File: config.mk
export PLATFORM = asap7
export DESIGN_NAME = comm_send
export DESIGN_NICKNAME = d
export VERILOG_FILES = /design/src/rtl/comm_send_pkg.sv /design/src/rtl/comm_send_raw_ser.sv /design/src/rtl/comm_send.sv
export SDC_FILE = /design/constraint.sdc
export NUM_CORES = 1
export LEC_CHECK = 0
export ABC_AREA = 1
export BUFFER_PORTS_ARGS = -buffer_cell BUFx2_ASAP7_75t_R
export CORE_MARGIN = 2.5
export CORE_UTILIZATION = 45
export CORNER = BC
export DETAILED_ROUTE_END_ITERATION = 7
export PLACE_DENSITY = 0.73
export SLEW_MARGIN = 30
export SYNTH_ARGS = -nofsm -noshare
export SYNTH_HDL_FRONTEND = slang
export SYNTH_HIERARCHICAL = 1
export SYNTH_MINIMUM_KEEP_SIZE = 0
export SYNTH_SLANG_ARGS = --single-unit
File: constraint.sdc
# times in ps, capacitances in fF
create_clock -name CLK -period 433 [get_ports CLK]
set_input_delay 0 -clock CLK [delete_from_list [all_inputs] [get_ports CLK]]
set_output_delay 0 -clock CLK [all_outputs]
set_load 1 [all_outputs]
File: src/rtl/comm_send_pkg.sv
// Shared word/sample geometry and DAC idle code for the comm_send streamer.
// COMM_SEND_OFFSET_BIN_EN selects the midscale idle code used with offset-binary DAC output.
package comm_send_pkg;

  localparam int WORD_W       = 128;
  localparam int SMP_PER_WORD = 8;
  localparam int SMP_W        = 16;
  localparam int DA_W         = 6;
  localparam int RAW_W        = 6;
  localparam int RAW_CHUNKS   = 22;

  typedef logic [WORD_W-1:0] word_t;
  typedef logic [DA_W-1:0]   da_t;

  typedef struct packed {
    da_t i;
    da_t q;
  } iq_t;

`ifdef COMM_SEND_OFFSET_BIN_EN
  localparam da_t DA_IDLE = 6'h20;
`else
  localparam da_t DA_IDLE = 6'h00;
`endif

endpackage

File: src/rtl/comm_send_raw_ser.sv
// Raw chunk selector: picks 6-bit chunk idx of a 128-bit word, LSB first; the last chunk carries the top 2 bits.
module comm_send_raw_ser
  import comm_send_pkg::*;
#(
  parameter int IDX_W = 5
) (
  input  logic             en,
  input  word_t            word,
  input  logic [IDX_W-1:0] idx,
  output logic             vld,
  output logic [RAW_W-1:0] raw
);

  // Zero-extending to a whole number of chunks lets chunk 21 use the same slice as the others.
  logic [RAW_W*RAW_CHUNKS-1:0] padded;

  assign padded = {{(RAW_W*RAW_CHUNKS-WORD_W){1'b0}}, word};

  always_comb begin
    vld = 1'b0;
    raw = '0;
    for (int j = 0; j < RAW_CHUNKS; j++) begin
      if (en && (idx == IDX_W'(j))) begin
        vld = 1'b1;
        raw = padded[RAW_W*j +: RAW_W];
      end
    end
  end

endmodule

File: src/rtl/comm_send.sv
// comm_send: pulls 128-bit words from a standard-read FIFO and plays each as 8 I/Q samples on da1/da2 plus a raw chunk stream.
// Build option COMM_SEND_OFFSET_BIN_EN: DAC codes become offset binary and idle is midscale.
module comm_send
  import comm_send_pkg::*;
#(
  parameter int SAMPLE_HOLD = 3
) (
  input  logic              CLK,
  input  logic              RST,
  output logic              rd_en,
  input  logic [WORD_W-1:0] din,
  input  logic              empty,
  output logic              da_valid,
  output logic [DA_W-1:0]   da1,
  output logic [DA_W-1:0]   da2,
  output logic              valid_raw,
  output logic [RAW_W-1:0]  raw
);

  localparam int P  = SMP_PER_WORD * SAMPLE_HOLD;
  localparam int CW = $clog2(P);
  localparam int HW = $clog2(SAMPLE_HOLD);
  localparam int KW = $clog2(SMP_PER_WORD);

  function automatic da_t to_dac(input logic signed [DA_W-1:0] v);
`ifdef COMM_SEND_OFFSET_BIN_EN
    return {~v[DA_W-1], v[DA_W-2:0]};
`else
    return da_t'(v);
`endif
  endfunction

  logic             rd_en_q, rd_en_d;
  logic             rd_pending_q, rd_pending_d;
  word_t            nxt_q, nxt_d;
  logic             nxt_valid_q, nxt_valid_d;
  word_t            cur_q, cur_d;
  logic             playing_q, playing_d;
  logic [CW-1:0]    c_q, c_d;
  logic [HW-1:0]    hold_q, hold_d;
  logic [KW-1:0]    k_q, k_d;
  logic             da_valid_q, da_valid_d;
  da_t              da1_q, da1_d;
  da_t              da2_q, da2_d;
  logic             valid_raw_q, valid_raw_d;
  logic [RAW_W-1:0] raw_q, raw_d;

  logic             avail;
  logic             period_end;
  word_t            word_in;
  iq_t              smp;

  always_comb begin
    nxt_d       = nxt_q;
    nxt_valid_d = nxt_valid_q;
    cur_d       = cur_q;
    playing_d   = playing_q;
    c_d         = c_q;
    hold_d      = hold_q;
    k_d         = k_q;
    smp         = '0;

    // A word is available either from the prefetch buffer or straight off din the cycle after a read.
    avail      = nxt_valid_q || rd_pending_q;
    word_in    = nxt_valid_q ? nxt_q : din;
    period_end = !playing_q || (c_q == CW'(P-1));

    if (period_end) begin
      if (avail) begin
        playing_d   = 1'b1;
        cur_d       = word_in;
        c_d         = '0;
        hold_d      = '0;
        k_d         = '0;
        nxt_valid_d = 1'b0;
      end else begin
        playing_d = 1'b0;
      end
    end else begin
      c_d = c_q + CW'(1);
      if (hold_q == HW'(SAMPLE_HOLD-1)) begin
        hold_d = '0;
        k_d    = k_q + KW'(1);
      end else begin
        hold_d = hold_q + HW'(1);
      end
    end

    if (rd_pending_q && !period_end) begin
      nxt_d       = din;
      nxt_valid_d = 1'b1;
    end

    rd_pending_d = rd_en_q;
    rd_en_d      = !empty && !nxt_valid_q && !rd_en_q && !rd_pending_q;

    for (int i = 0; i < SMP_PER_WORD; i++) begin
      if (k_d == KW'(i)) begin
        smp.i = cur_d[SMP_W*i+10 +: DA_W];
        smp.q = cur_d[SMP_W*i+2  +: DA_W];
      end
    end

    da_valid_d = playing_d;
    da1_d      = playing_d ? to_dac(smp.i) : DA_IDLE;
    da2_d      = playing_d ? to_dac(smp.q) : DA_IDLE;
  end

  comm_send_raw_ser #(
    .IDX_W(CW)
  ) u_raw_ser (
    .en   (playing_d),
    .word (cur_d),
    .idx  (c_d),
    .vld  (valid_raw_d),
    .raw  (raw_d)
  );

  // Output stage: every port comes straight from a flop.
  always_ff @(posedge CLK) begin
    if (RST) begin
      rd_en_q      <= 1'b0;
      rd_pending_q <= 1'b0;
      nxt_q        <= '0;
      nxt_valid_q  <= 1'b0;
      cur_q        <= '0;
      playing_q    <= 1'b0;
      c_q          <= '0;
      hold_q       <= '0;
      k_q          <= '0;
      da_valid_q   <= 1'b0;
      da1_q        <= DA_IDLE;
      da2_q        <= DA_IDLE;
      valid_raw_q  <= 1'b0;
      raw_q        <= '0;
    end else begin
      rd_en_q      <= rd_en_d;
      rd_pending_q <= rd_pending_d;
      nxt_q        <= nxt_d;
      nxt_valid_q  <= nxt_valid_d;
      cur_q        <= cur_d;
      playing_q    <= playing_d;
      c_q          <= c_d;
      hold_q       <= hold_d;
      k_q          <= k_d;
      da_valid_q   <= da_valid_d;
      da1_q        <= da1_d;
      da2_q        <= da2_d;
      valid_raw_q  <= valid_raw_d;
      raw_q        <= raw_d;
    end
  end

  assign rd_en     = rd_en_q;
  assign da_valid  = da_valid_q;
  assign da1       = da1_q;
  assign da2       = da2_q;
  assign valid_raw = valid_raw_q;
  assign raw       = raw_q;

endmodule

==> reports/metrics.cfg, run 1 <==
[floorplan]
dieArea_sq_um = 774
die_height_um = 27.8
core-area_sq_um = 509
die_x_um = 27.8
ioPinCount = 152
start_util_pct = 46.0
rows = 83

[worst_setup_path]
path_cells = BUFx6f -> BUFx6f -> NOR2x1 -> AO21x1 -> NAND2x1 -> OAI21x1 -> NAND3x1 -> NAND2x1 -> NOR2x1 -> NAND3x1 -> NOR3x1 -> OAI21x1 -> AND2x2
crit_fanout = 90
slowest_stage = DFFHQNx3
required_ps = 496
crit_path_start_kind = register
critPathBufInv = 2
slowest_delay_ps = 48
crit_path_end_kind = register
crit_family = simple AND/OR/NAND/NOR gates
critPathKind = register to register
crit_arrival_ps = 423

[timing]
post-route-min-period_ps = 360
min_period_over_period_pct = 83.2
fin_hold_ws_ps = 1.49
clock_skew_ps = 7.60
setup_tns_ps = 0
hold_viol = 0
finalSetupViolations = 0
slew_violations = 0
maxSlewHeadroom_pct = 50.1
max_freq_mhz = 2770
rsz0062_at_grt = false
tightest_slew_ps = 160

[finish]
nNetsFinal = 2600
syn2layout_area_growth_pct = 24.4
layout_common_cells = 717 x BUFx2, 344 x NAND2x1, 288 x DFFHQNx1
final_common_cell = BUFx2
diodes = 0
fillers = 2435
drive_above_1_share_pct = 44.3

[job]
drv_cap = 0

[clock_tree]
clk_latency_ps = 68
root_buffer = BUFx8
post-cts-setup-buffers = 0
clockBufferDepth = 3
cts_tree = built
cts_sinks = 289
cts_buffers = 18
clkTransAtPathRegs_ps = 13
htreeDepth = 1
ctsResizeCount = 0
hold_buffers = 417

[synth]
synth_seq_area_share_pct = 36.0
yosysWarnings = 33
syn_area_per_cell_sq_um = 0.127
syn_area_sq_um = 234
ys_ff_latch = 289
yosysUniqueCellTypes = 36
synth_nets = 1980
synthCells = 1849
synthFlopType = DFFHQNx1
async_flop_share_pct = 0

[power_and_ir_drop]
powerDensity_mw_per_mm2 = 7580
peakVddDrop_v = 0.00382
p_leak_uw = 0.187

[drt]
wl_mm = 6.10
wl_per_cell_um = 2.31
drtIter0Drc = 473
ant_nets = 0
routed-via-count = 18700
route.detailed.drc = 0
dr.pass1.iters = 4
via_per_inst = 7.05

[worst_hold_path]
hold_class = input port to register

[outcome]
status = completed

[global_routing]
grt.total_usage_pct = 8.86
grt_pass1_vias = 16500
grt_overflow = 0
grt_pass1_wl_mm = 8.84
grt_max_degree = 105

[placement]
port_buffers = 151
dp_hpwl_mm = 4.25
gp_congestion = 0.621

cell families after synthesis:
family	count (synthesis)	synth area share (%)
AND/OR/NAND/NOR	887	36.7
AO/OA/AOI/OAI	461	21.2
flip-flops	289	36.0
buffers and inverters	210	6.03
XOR/XNOR	2	0.137
per-stage QoR:
| step | utilization [%] | cell area [sq um] | std cells | setup slack, ps | total power [uW] |
|---|---|---|---|---|---|
| 2_1_floorplan | - | 234 | 1849 | 65.1 | 1280 |
| 3_3_place_gp | 47.6 | 242 | 2050 | 81.6 | 1330 |
| 3_5_place_dp | 47.6 | 242 | 2050 | 78.1 | 1330 |
| 4_1_cts | 55.0 | 280 | 2499 | 80.9 | 2180 |
| 5_1_grt | 57.2 | 291 | 2647 | 65.4 | 2250 |
| 6_report | 57.2 | 291 | 2647 | 72.5 | 2210 |
power by group:
group          switching [uW]  internal [uW]
combinational             176            166
sequential               13.8           1040
clock                     374            437
total                     563           1650
synthesized netlist by cell type (3+ instances only):
| library cell | number | area share [%] |
|---|---|---|
| INVx2 | 5 | 0.12 |
| OA211x2 | 128 | 6.4 |
| NAND2x1 | 344 | 13 |
| NOR2x2 | 11 | 0.68 |
| AOI221x1 | 7 | 0.61 |
| BUFx3 | 23 | 0.86 |
| AO22x1 | 6 | 0.34 |
| INVx3 | 3 | 0.093 |
| OA21x2 | 7 | 0.30 |
| NAND3x1 | 83 | 5.7 |
| AND3x1 | 28 | 1.0 |
| NOR2x1 | 239 | 8.9 |
| OR4x1 | 4 | 0.17 |
| DFFHQNx1 | 289 | 36 |
| NAND2x2 | 5 | 0.31 |
| NOR3x1 | 8 | 0.55 |
| AOI21x1 | 23 | 1.1 |
| AND2x2 | 154 | 5.8 |
| AO32x1 | 3 | 0.15 |
| INVx1 | 58 | 1.1 |
| AO21x1 | 186 | 6.9 |
| BUFx2 | 116 | 3.6 |
| AND2x4 | 4 | 0.25 |
| OAI21x1 | 79 | 3.9 |
| AOI22x1 | 19 | 1.2 |
registers in the layout (all words and copies together), names as in the netlist:
register / count
cur_q: 128
nxt_q: 128
da1: 6
da2: 6
raw: 6
c_q: 5
k_q: 3
hold_q: 2
da_valid: 1
nxt_valid_q: 1
rd_en: 1
rd_pending_q: 1
valid_raw: 1
metal layers:
layer | wire length [um] | vias up | global-route usage [%]
M1 | - | 7359 | -
M7 | 0 | - | 0
M3 | 3070 | 984 | 18.7
M6 | 0 | 0 | 0
M4 | 539 | 137 | 2.05
M2 | 2240 | 10200 | 19.7
M5 | 259 | 0 | 2.31
layout make-up:
type                       instances  area [sq um]  area share (%)
clock buffer                      28          6.81            2.34
tap                              166          4.84            1.66
sequential                       289          84.3            28.9
timing repair buffer             742          55.6            19.1
multi-input combinational       1350           136            46.7
clock inverter                     4         0.569           0.195
inverter                          68          3.27            1.12
path summary, 6_finish.rpt:
check / startpoint / slack (ps) / endpoint / depth (start not counted)
setup / recovery: nxt_valid_q$_SDFFE_PP0P_ / 73 / raw[4]$_SDFF_PP0_ / 13
hold / removal: din[20] / 1 / nxt_q[20]$_SDFFE_PP0P_ / 6
setup reg to reg: nxt_valid_q$_SDFFE_PP0P_ / 73 / raw[4]$_SDFF_PP0_ / 13
hold reg to reg: cur_q[5]$_SDFF_PP0_ / 51 / cur_q[5]$_SDFF_PP0_ / 2
worst min-delay path: cells and delay by family:
family | cells | cell delay (ps)
buffers and inverters | 5 | 60
AOI/OAI and AO/OA | 1 | 21
(Power assumes the default switching activity.)
==> run 2: changes to the inputs <==
--- a/config.mk
+++ b/config.mk
@@ -5,13 +5,13 @@
 export SDC_FILE = /design/constraint.sdc
 export NUM_CORES = 1
 export LEC_CHECK = 0
-export ABC_AREA = 1
+export ABC_AREA = 0
 export BUFFER_PORTS_ARGS = -buffer_cell BUFx2_ASAP7_75t_R
 export CORE_MARGIN = 2.5
 export CORE_UTILIZATION = 45
 export CORNER = BC
 export DETAILED_ROUTE_END_ITERATION = 7
-export PLACE_DENSITY = 0.73
+export PLACE_DENSITY = 0.75
 export SLEW_MARGIN = 30
 export SYNTH_ARGS = -nofsm -noshare
 export SYNTH_HDL_FRONTEND = slang
==> constraint.sdc (replaced) <==
# times in ps, capacitances in fF
create_clock -name CLK -period 290 [get_ports CLK]
set_input_delay 0 -clock CLK [delete_from_list [all_inputs] [get_ports CLK]]
set_output_delay 0 -clock CLK [all_outputs]
set_load 1 [all_outputs]
==> run 2 against run 1 <==
Against the previous run:
- the flow now finishes with violations (setup timing)
- via count grew 11%
- sequential cell count is the same
- first-iteration DRC count rose by 18%
- critical path type unchanged
- sequential share of layout area decreased by 1.3 points
- count of clock-buffer cells in the layout is 3 lower
- wire length up 14%
- critical endpoint is now raw[1]$_SDFF_PP0_
- clock skew rose by 2.1 ps
- combinational power grew 85%
==> reports/metrics.cfg, run 2 <==
[global_routing]
grt_overflow = 0  ; unchanged
grt_pass1_vias = 18200  ; +10%
grt_pass1_wl_mm = 9.93  ; +12%
grt_max_degree = 51  ; -51%
grt.total_usage_pct = 10.4  ; +1.5 points

[timing]
fin_hold_ws_ps = 0.953  ; -0.541 ps
min_period_over_period_pct = 108  ; +24 points
setup_tns_ps = -124  ; -124 ps
clock_skew_ps = 9.71  ; +2.11 ps
fin_ws_ps = -22.1  ; -94.6 ps
slew_violations = 0  ; unchanged
max_freq_mhz = 3200  ; +15%
finalSetupViolations = 8  ; +8
maxSlewHeadroom_pct = 46.0  ; -4.1 points
post-route-min-period_ps = 312  ; -48.4 ps
tightest_slew_ps = 173  ; +13.0 ps
rsz0062_at_grt = true
hold_viol = 0  ; unchanged

[synth]
yosys.area.top_type = DFFHQNx1
yosysTopAreaCellShare_pct = 37.7  ; +1.7 points
synth.area.top_cells = DFFHQNx1 38%, NAND2x1 11%, OA211x2 8.8%
synth_seq_area_share_pct = 37.7  ; +1.7 points
async_flop_share_pct = 0  ; unchanged
yosysUniqueCellTypes = 41  ; +14%
yosysMostFrequentCell = DFFHQNx1
synthCells = 1747  ; -5.5%
syn_area_per_cell_sq_um = 0.128  ; +1.1%
yosys-top-cells-count = 289 x DFFHQNx1, 274 x NAND2x1, 168 x OA211x2
syn_area_sq_um = 224  ; -4.5%
synth_nets = 1878  ; -5.2%
ys_ff_latch = 289  ; unchanged
yosysWarnings = 33  ; unchanged
synthFlopType = DFFHQNx1

[power_and_ir_drop]
peakVddDrop_v = 0.00669  ; +75%
powerDensity_mw_per_mm2 = 11400  ; +50%
p_leak_uw = 0.221  ; +18%

[finish]
final_common_cell = BUFx2
syn2layout_area_growth_pct = 36.2
multiInputGateArea_sq_um = 126  ; -7.5%
nNetsFinal = 2716  ; +4.5%
fillers = 2273  ; -6.7%
layout_common_cells = 731 x BUFx2, 287 x DFFHQNx1, 269 x NAND2x1
drive_above_1_share_pct = 54.7  ; +10 points
final-seq-area_sq_um = 84.3  ; unchanged
top_regs = cur_q x128, nxt_q x128
diodes = 0  ; unchanged

[clock_tree]
clkTransAtPathRegs_ps = 16  ; +3 ps
clockBufferDepth = 3  ; unchanged
root_buffer = BUFx8
clk_latency_ps = 71  ; +3 ps
cts_sinks = 289  ; unchanged
cts_tree = built
cts_buffers = 17  ; -1
htreeDepth = 1  ; unchanged

[worst_setup_path]
crit_path_start_kind = register
r2r-start = c_q[0]$_SDFF_PP0_
critPathKind = register to register
startpoint = c_q[0]$_SDFF_PP0_
crit_arrival_ps = 380  ; -44 ps
required_ps = 358  ; -138 ps
crit_fanout = 15  ; -83%
crit_path_end_kind = register

[worst_hold_path]
hp-start = din[47]
hold_class = input port to register

[placement]
port_buffers = 151  ; unchanged
gp_congestion = 0.671  ; +8.1%
preCtsSetupSlack_ps = -17.8  ; -95.9 ps
dp_hpwl_mm = 4.83  ; +14%

[floorplan]
die_x_um = 27.3  ; -1.9%
core-area_sq_um = 487  ; -4.5%
rows = 81  ; -2.4%
dieArea_sq_um = 745  ; -3.7%
die_height_um = 27.3  ; -1.9%
ioPinCount = 152  ; unchanged
start_util_pct = 46.0  ; about the same

[drt]
ant_nets = 0  ; unchanged
via_per_inst = 7.54  ; +6.9%
wl_per_cell_um = 2.53  ; +9.7%
wl_mm = 6.98  ; +14%
dr.pass1.iters = 4  ; unchanged
route.detailed.drc = 0  ; unchanged
routed-via-count = 20800  ; +11%
drtIter0Drc = 559  ; +18%

[job]
drv_cap = 0  ; unchanged

[outcome]
status = finished with violations
violations = setup timing

run 2: worst paths after layout:
| check | slack, ps | to | cells after the start |
|---|---|---|---|
| worst max-delay path | -22 | raw[1]$_SDFF_PP0_ | 13 |
| worst min-delay path | 1 | nxt_q[47]$_SDFFE_PP0P_ | 6 |
| worst max register to register | -22 | raw[1]$_SDFF_PP0_ | 13 |
| worst min register to register | 31 | rd_pending_q$_SDFF_PP0_ | 1 |
run 2: cells by family (layout without fill, tap and decap cells):
| kind of cell | after synthesis | in the layout | synth area share (%) |
|---|---|---|---|
| buffers and inverters | 248 | 1093 | 7.11 |
| and+or+nand+nor | 585 | 589 | 23.5 |
| DFF | 289 | 289 | 37.7 |
| AOI/OAI and AO/OA | 625 | 625 | 31.8 |
run 2: worst max-delay path, stage by stage (launching register included):
cell and delay, ps:
DFFHQNx1 40, BUFx3 18, NOR3x2 11, AO31x2 25, NAND2x2 16, AOI21x1 8, AO21x2 28, BUFx6f 17
AND2x4 18, AND2x2 26, AO222x2 32, OR4x1 27, OR4x1 23, AND2x2 15
run 2: repair_timing:
action / in CTS / in global routing
gates resized for setup: 9 / 18
setup buffers: 13 / 14
pin swaps: 8 / 11
gates cloned: 2 / 6
endpoints found under the hold margin: 270 / 173
endpoints found under the setup margin: 18 / 18
hold buffers: 434 / 141
run 2: routing by layer:
layer,global-route usage [%],wire [um]
M7,0,0
M6,0.0650,14
M5,2.92,359
M4,3.76,926
M3,21.3,3390
M2,22.3,2290
run 2: power breakdown:
part | switching, uW | internal (uW) | leakage (uW)
Sequential | 17.2 | 1560 | 0.0477
Combinational | 299 | 332 | 0.166
Clock | 585 | 669 | 0.00718
run 2: per-stage QoR:
| step | cell area [sq um] | instances | util [%] | power (uW) |
|---|---|---|---|---|
| finish | 305 | 2758 | 62.6 | 3460 |
| global placement | 251 | 2118 | 51.5 | 2090 |
| CTS | 292 | 2597 | 60.0 | 3400 |
| global route | 305 | 2758 | 62.6 | 3520 |
| detailed placement | 251 | 2118 | 51.5 | 2090 |
| floorplan | 226 | 1747 | - | 1940 |
run 2: layout make-up:
class                           count  area share, %
Inverter                           94           1.40
Clock inverter                      5          0.325
Sequential cell                   289           27.7
Multi-Input combinational cell   1214           41.3
Timing Repair Buffer              968           25.6
Clock buffer                       25           2.21
Tap cell                          162           1.55
Timing Repair inverter              1         0.0144
==> run 3: changes to the inputs <==
--- a/config.mk
+++ b/config.mk
@@ -11,10 +11,9 @@
 export CORE_UTILIZATION = 45
 export CORNER = BC
 export DETAILED_ROUTE_END_ITERATION = 7
+export GPL_TIMING_DRIVEN = 0
 export PLACE_DENSITY = 0.75
 export SLEW_MARGIN = 30
 export SYNTH_ARGS = -nofsm -noshare
 export SYNTH_HDL_FRONTEND = slang
-export SYNTH_HIERARCHICAL = 1
-export SYNTH_MINIMUM_KEEP_SIZE = 0
 export SYNTH_SLANG_ARGS = --single-unit
==> run 3 against run 2 <==
Against the previous run:
- the run ends with hold timing, setup timing unresolved
- clock power grew 7%
- synthesized area shrank 1.2%
- global-route usage grew 1.8 points
- non-clock buffer count shrank 43
- via count grew 4.0%
- power grew 0.57%
- critical path type unchanged
- largest cell class unchanged
==> reports/metrics.cfg, run 3 <==
[outcome]
status = finished with violations
violations = hold timing, setup timing

[worst_setup_path]
crit_path_start_kind = register
path_cells = INVx1 -> AO31x2 -> BUFx6f -> NAND2x2 -> BUFx3 -> BUFx3 -> AOI21x1 -> OAI22x1 -> OR5x1 -> OA211x2
crit_top_cell = BUFx3
required_ps = 354  ; -4 ps
crit_fanout = 10  ; -5
crit_path_end_kind = register
slowest_delay_ps = 44  ; +3 ps
crit_arrival_ps = 363  ; -17 ps
critPathKind = register to register
slowest_stage = DFFHQNx1

[power_and_ir_drop]
powerDensity_mw_per_mm2 = 11800  ; +3.9%
p_leak_uw = 0.208  ; -5.9%
power_uw = 3480  ; +0.57%
peakVddDrop_v = 0.00717  ; +7.1%

[timing]
min_period_over_period_pct = 103  ; -4.5 points
fin_hold_ws_ps = -0.158  ; -1.11 ps
rsz0062_at_grt = true
max_freq_mhz = 3340  ; +4.4%
hold_viol = 2  ; +2
slew_violations = 0  ; unchanged
maxSlewHeadroom_pct = 80.2  ; +34 points
finalSetupViolations = 11  ; +3
setup_tns_ps = -53.2  ; +70.4 ps
post-route-min-period_ps = 299  ; -13.0 ps
fin_ws_ps = -9.05  ; +13.0 ps
clock_skew_ps = 7.48  ; -2.22 ps
tightest_slew_ps = 63.5  ; -109 ps

[finish]
nNetsFinal = 2659  ; -2.1%
top_regs = cur_q x128, nxt_q x128
syn2layout_area_growth_pct = 33.4
layout_common_cells = 812 x BUFx2, 292 x NAND2x1, 285 x DFFHQNx1
drive_above_1_share_pct = 55.6  ; +0.87 points
stdcell_count = 2701  ; -2.1%
final_util_pct = 61.1  ; -1.5 points
fillers = 2252  ; -0.92%
final_common_cell = BUFx2
diodes = 0  ; unchanged

[synth]
synth_nets = 1858  ; -1.1%
yosys.area.top_type = DFFHQNx1
yosysMostFrequentCell = NAND2x1
async_flop_share_pct = 0  ; unchanged
yosys-top-cells-count = 294 x NAND2x1, 289 x DFFHQNx1, 227 x OA211x2
synthCells = 1727  ; -1.1%
synth.area.top_cells = DFFHQNx1 38%, OA211x2 12%, NAND2x1 12%
synth_seq_area_share_pct = 38.1  ; +0.45 points
yosysUniqueCellTypes = 42  ; +2.4%
syn_area_sq_um = 221  ; -1.2%
syn_area_per_cell_sq_um = 0.128  ; about the same
yosysWarnings = 1  ; -97%
ys_ff_latch = 289  ; unchanged
synthFlopType = DFFHQNx1
yosysTopAreaCellShare_pct = 38.1  ; +0.45 points

[drt]
wl_m2_mm = 2.51  ; +9.9%
wl_mm = 8.24  ; +18%
wl_m4_mm = 1.44  ; +55%
route.detailed.drc = 0  ; unchanged
routed-via-count = 21600  ; +4.0%
wl_per_cell_um = 3.05  ; +21%
highest_layer = M6
ant_nets = 0  ; unchanged
drtIter0Drc = 614  ; +9.8%
dr.pass1.iters = 8  ; +4
via_per_inst = 8.00  ; +6.1%
m3_length_mm = 3.81  ; +12%

[floorplan]
core-area_sq_um = 483  ; -0.73%
dieArea_sq_um = 738  ; -0.97%
ioPinCount = 152  ; unchanged
start_util_pct = 45.8  ; -0.21 points
die_height_um = 27.2  ; -0.49%
rows = 81  ; unchanged
die_x_um = 27.2  ; -0.49%

[clock_tree]
root_buffer = BUFx8
clockBufferDepth = 3  ; unchanged
cts_sinks = 289  ; unchanged
cts_tree = built
clkTransAtPathRegs_ps = 18  ; +2 ps
htreeDepth = 1  ; unchanged
cts_buffers = 17  ; unchanged
clk_latency_ps = 70  ; about the same

[global_routing]
grt_pass1_vias = 18100  ; -0.57%
grt_overflow = 0  ; unchanged
grt_max_degree = 27  ; -47%
grt.total_usage_pct = 12.2  ; +1.8 points
grt_pass1_wl_mm = 11.1  ; +11%

[placement]
gp_congestion = 0.692  ; +3.2%
dp_hpwl_mm = 5.74  ; +19%
port_buffers = 151  ; unchanged
dp.cells = 2040  ; -3.7%

[worst_hold_path]
hold_class = input port to register

[job]
drv_cap = 0  ; unchanged

[run 3: logic make-up (layout without fill, tap and decap cells)]
| kind of cell | count (synthesis) | count (layout) | share of synthesized area (%) |
|---|---|---|---|
| simple gates | 582 | 583 | 23.8 |
| compound gates | 572 | 572 | 30.1 |
| flops | 289 | 289 | 38.1 |
| buf+inv | 284 | 1095 | 8.00 |
[run 3: what timing repair did]
item                                    in CTS  in global routing
endpoints found under the hold margin      272                 82
resized for setup                           96                 42
setup buffers                               27                 15
gates cloned                                 1                  1
hold buffers                               421                171
pin swaps                                   13                 14
endpoints found under the setup margin     142                139
[run 3: per-stage QoR]
step / worst slack, ps / instance area (sq um)
3_5_place_dp: -36.5 / 237
2_1_floorplan: 3.49 / 221
4_1_cts: -6.22 / 280
6_report: -9.05 / 295
5_1_grt: -13.0 / 295
3_3_place_gp: -36.0 / 237
[run 3: report_power, final]
| part | internal, uW | switching, uW |
|---|---|---|
| clock | 735 | 602 |
| combinational | 296 | 277 |
| sequential | 1560 | 16.9 |
[run 3: final cells by class]
cell class,count,area [sq um],share of cell area (%)
buffer,139,13.3,4.51
clock buffer,25,7.30,2.48
clock inverter,5,0.831,0.282
inverter,140,6.15,2.09
multi-input combinational,1155,120,40.8
sequential,289,84.3,28.6
tap,162,4.72,1.60
timing repair buffer,786,58.1,19.7
[run 3: per-layer routing]
metal	global-route usage, %	vias up
M5	3.85	17
M4	4.94	377
M6	0	0
M2	26.5	11300
M7	0	-
M1	-	7564
M3	24.3	2366
[run 3: final timing paths]
kind                                                end  slack [ps]  cells after the start              start
worst max-delay path                  raw[5]$_SDFF_PP0_          -9                     10  c_q[4]$_SDFF_PP0_
worst max register to register        raw[5]$_SDFF_PP0_          -9                     10  c_q[4]$_SDFF_PP0_
worst min-delay path             nxt_q[59]$_SDFFE_PP0P_        -0.2                      6            din[59]
worst min register to register  rd_pending_q$_SDFF_PP0_          41                      1   rd_en$_SDFF_PP0_
[run 3: critical path, delay by kind of cell (launching register included)]
family / cells / cell delay [ps]
AO/OA/AOI/OAI: 4 / 86
AND/OR/NAND/NOR: 2 / 46
flip-flops: 1 / 44
buffers and inverters: 4 / 98
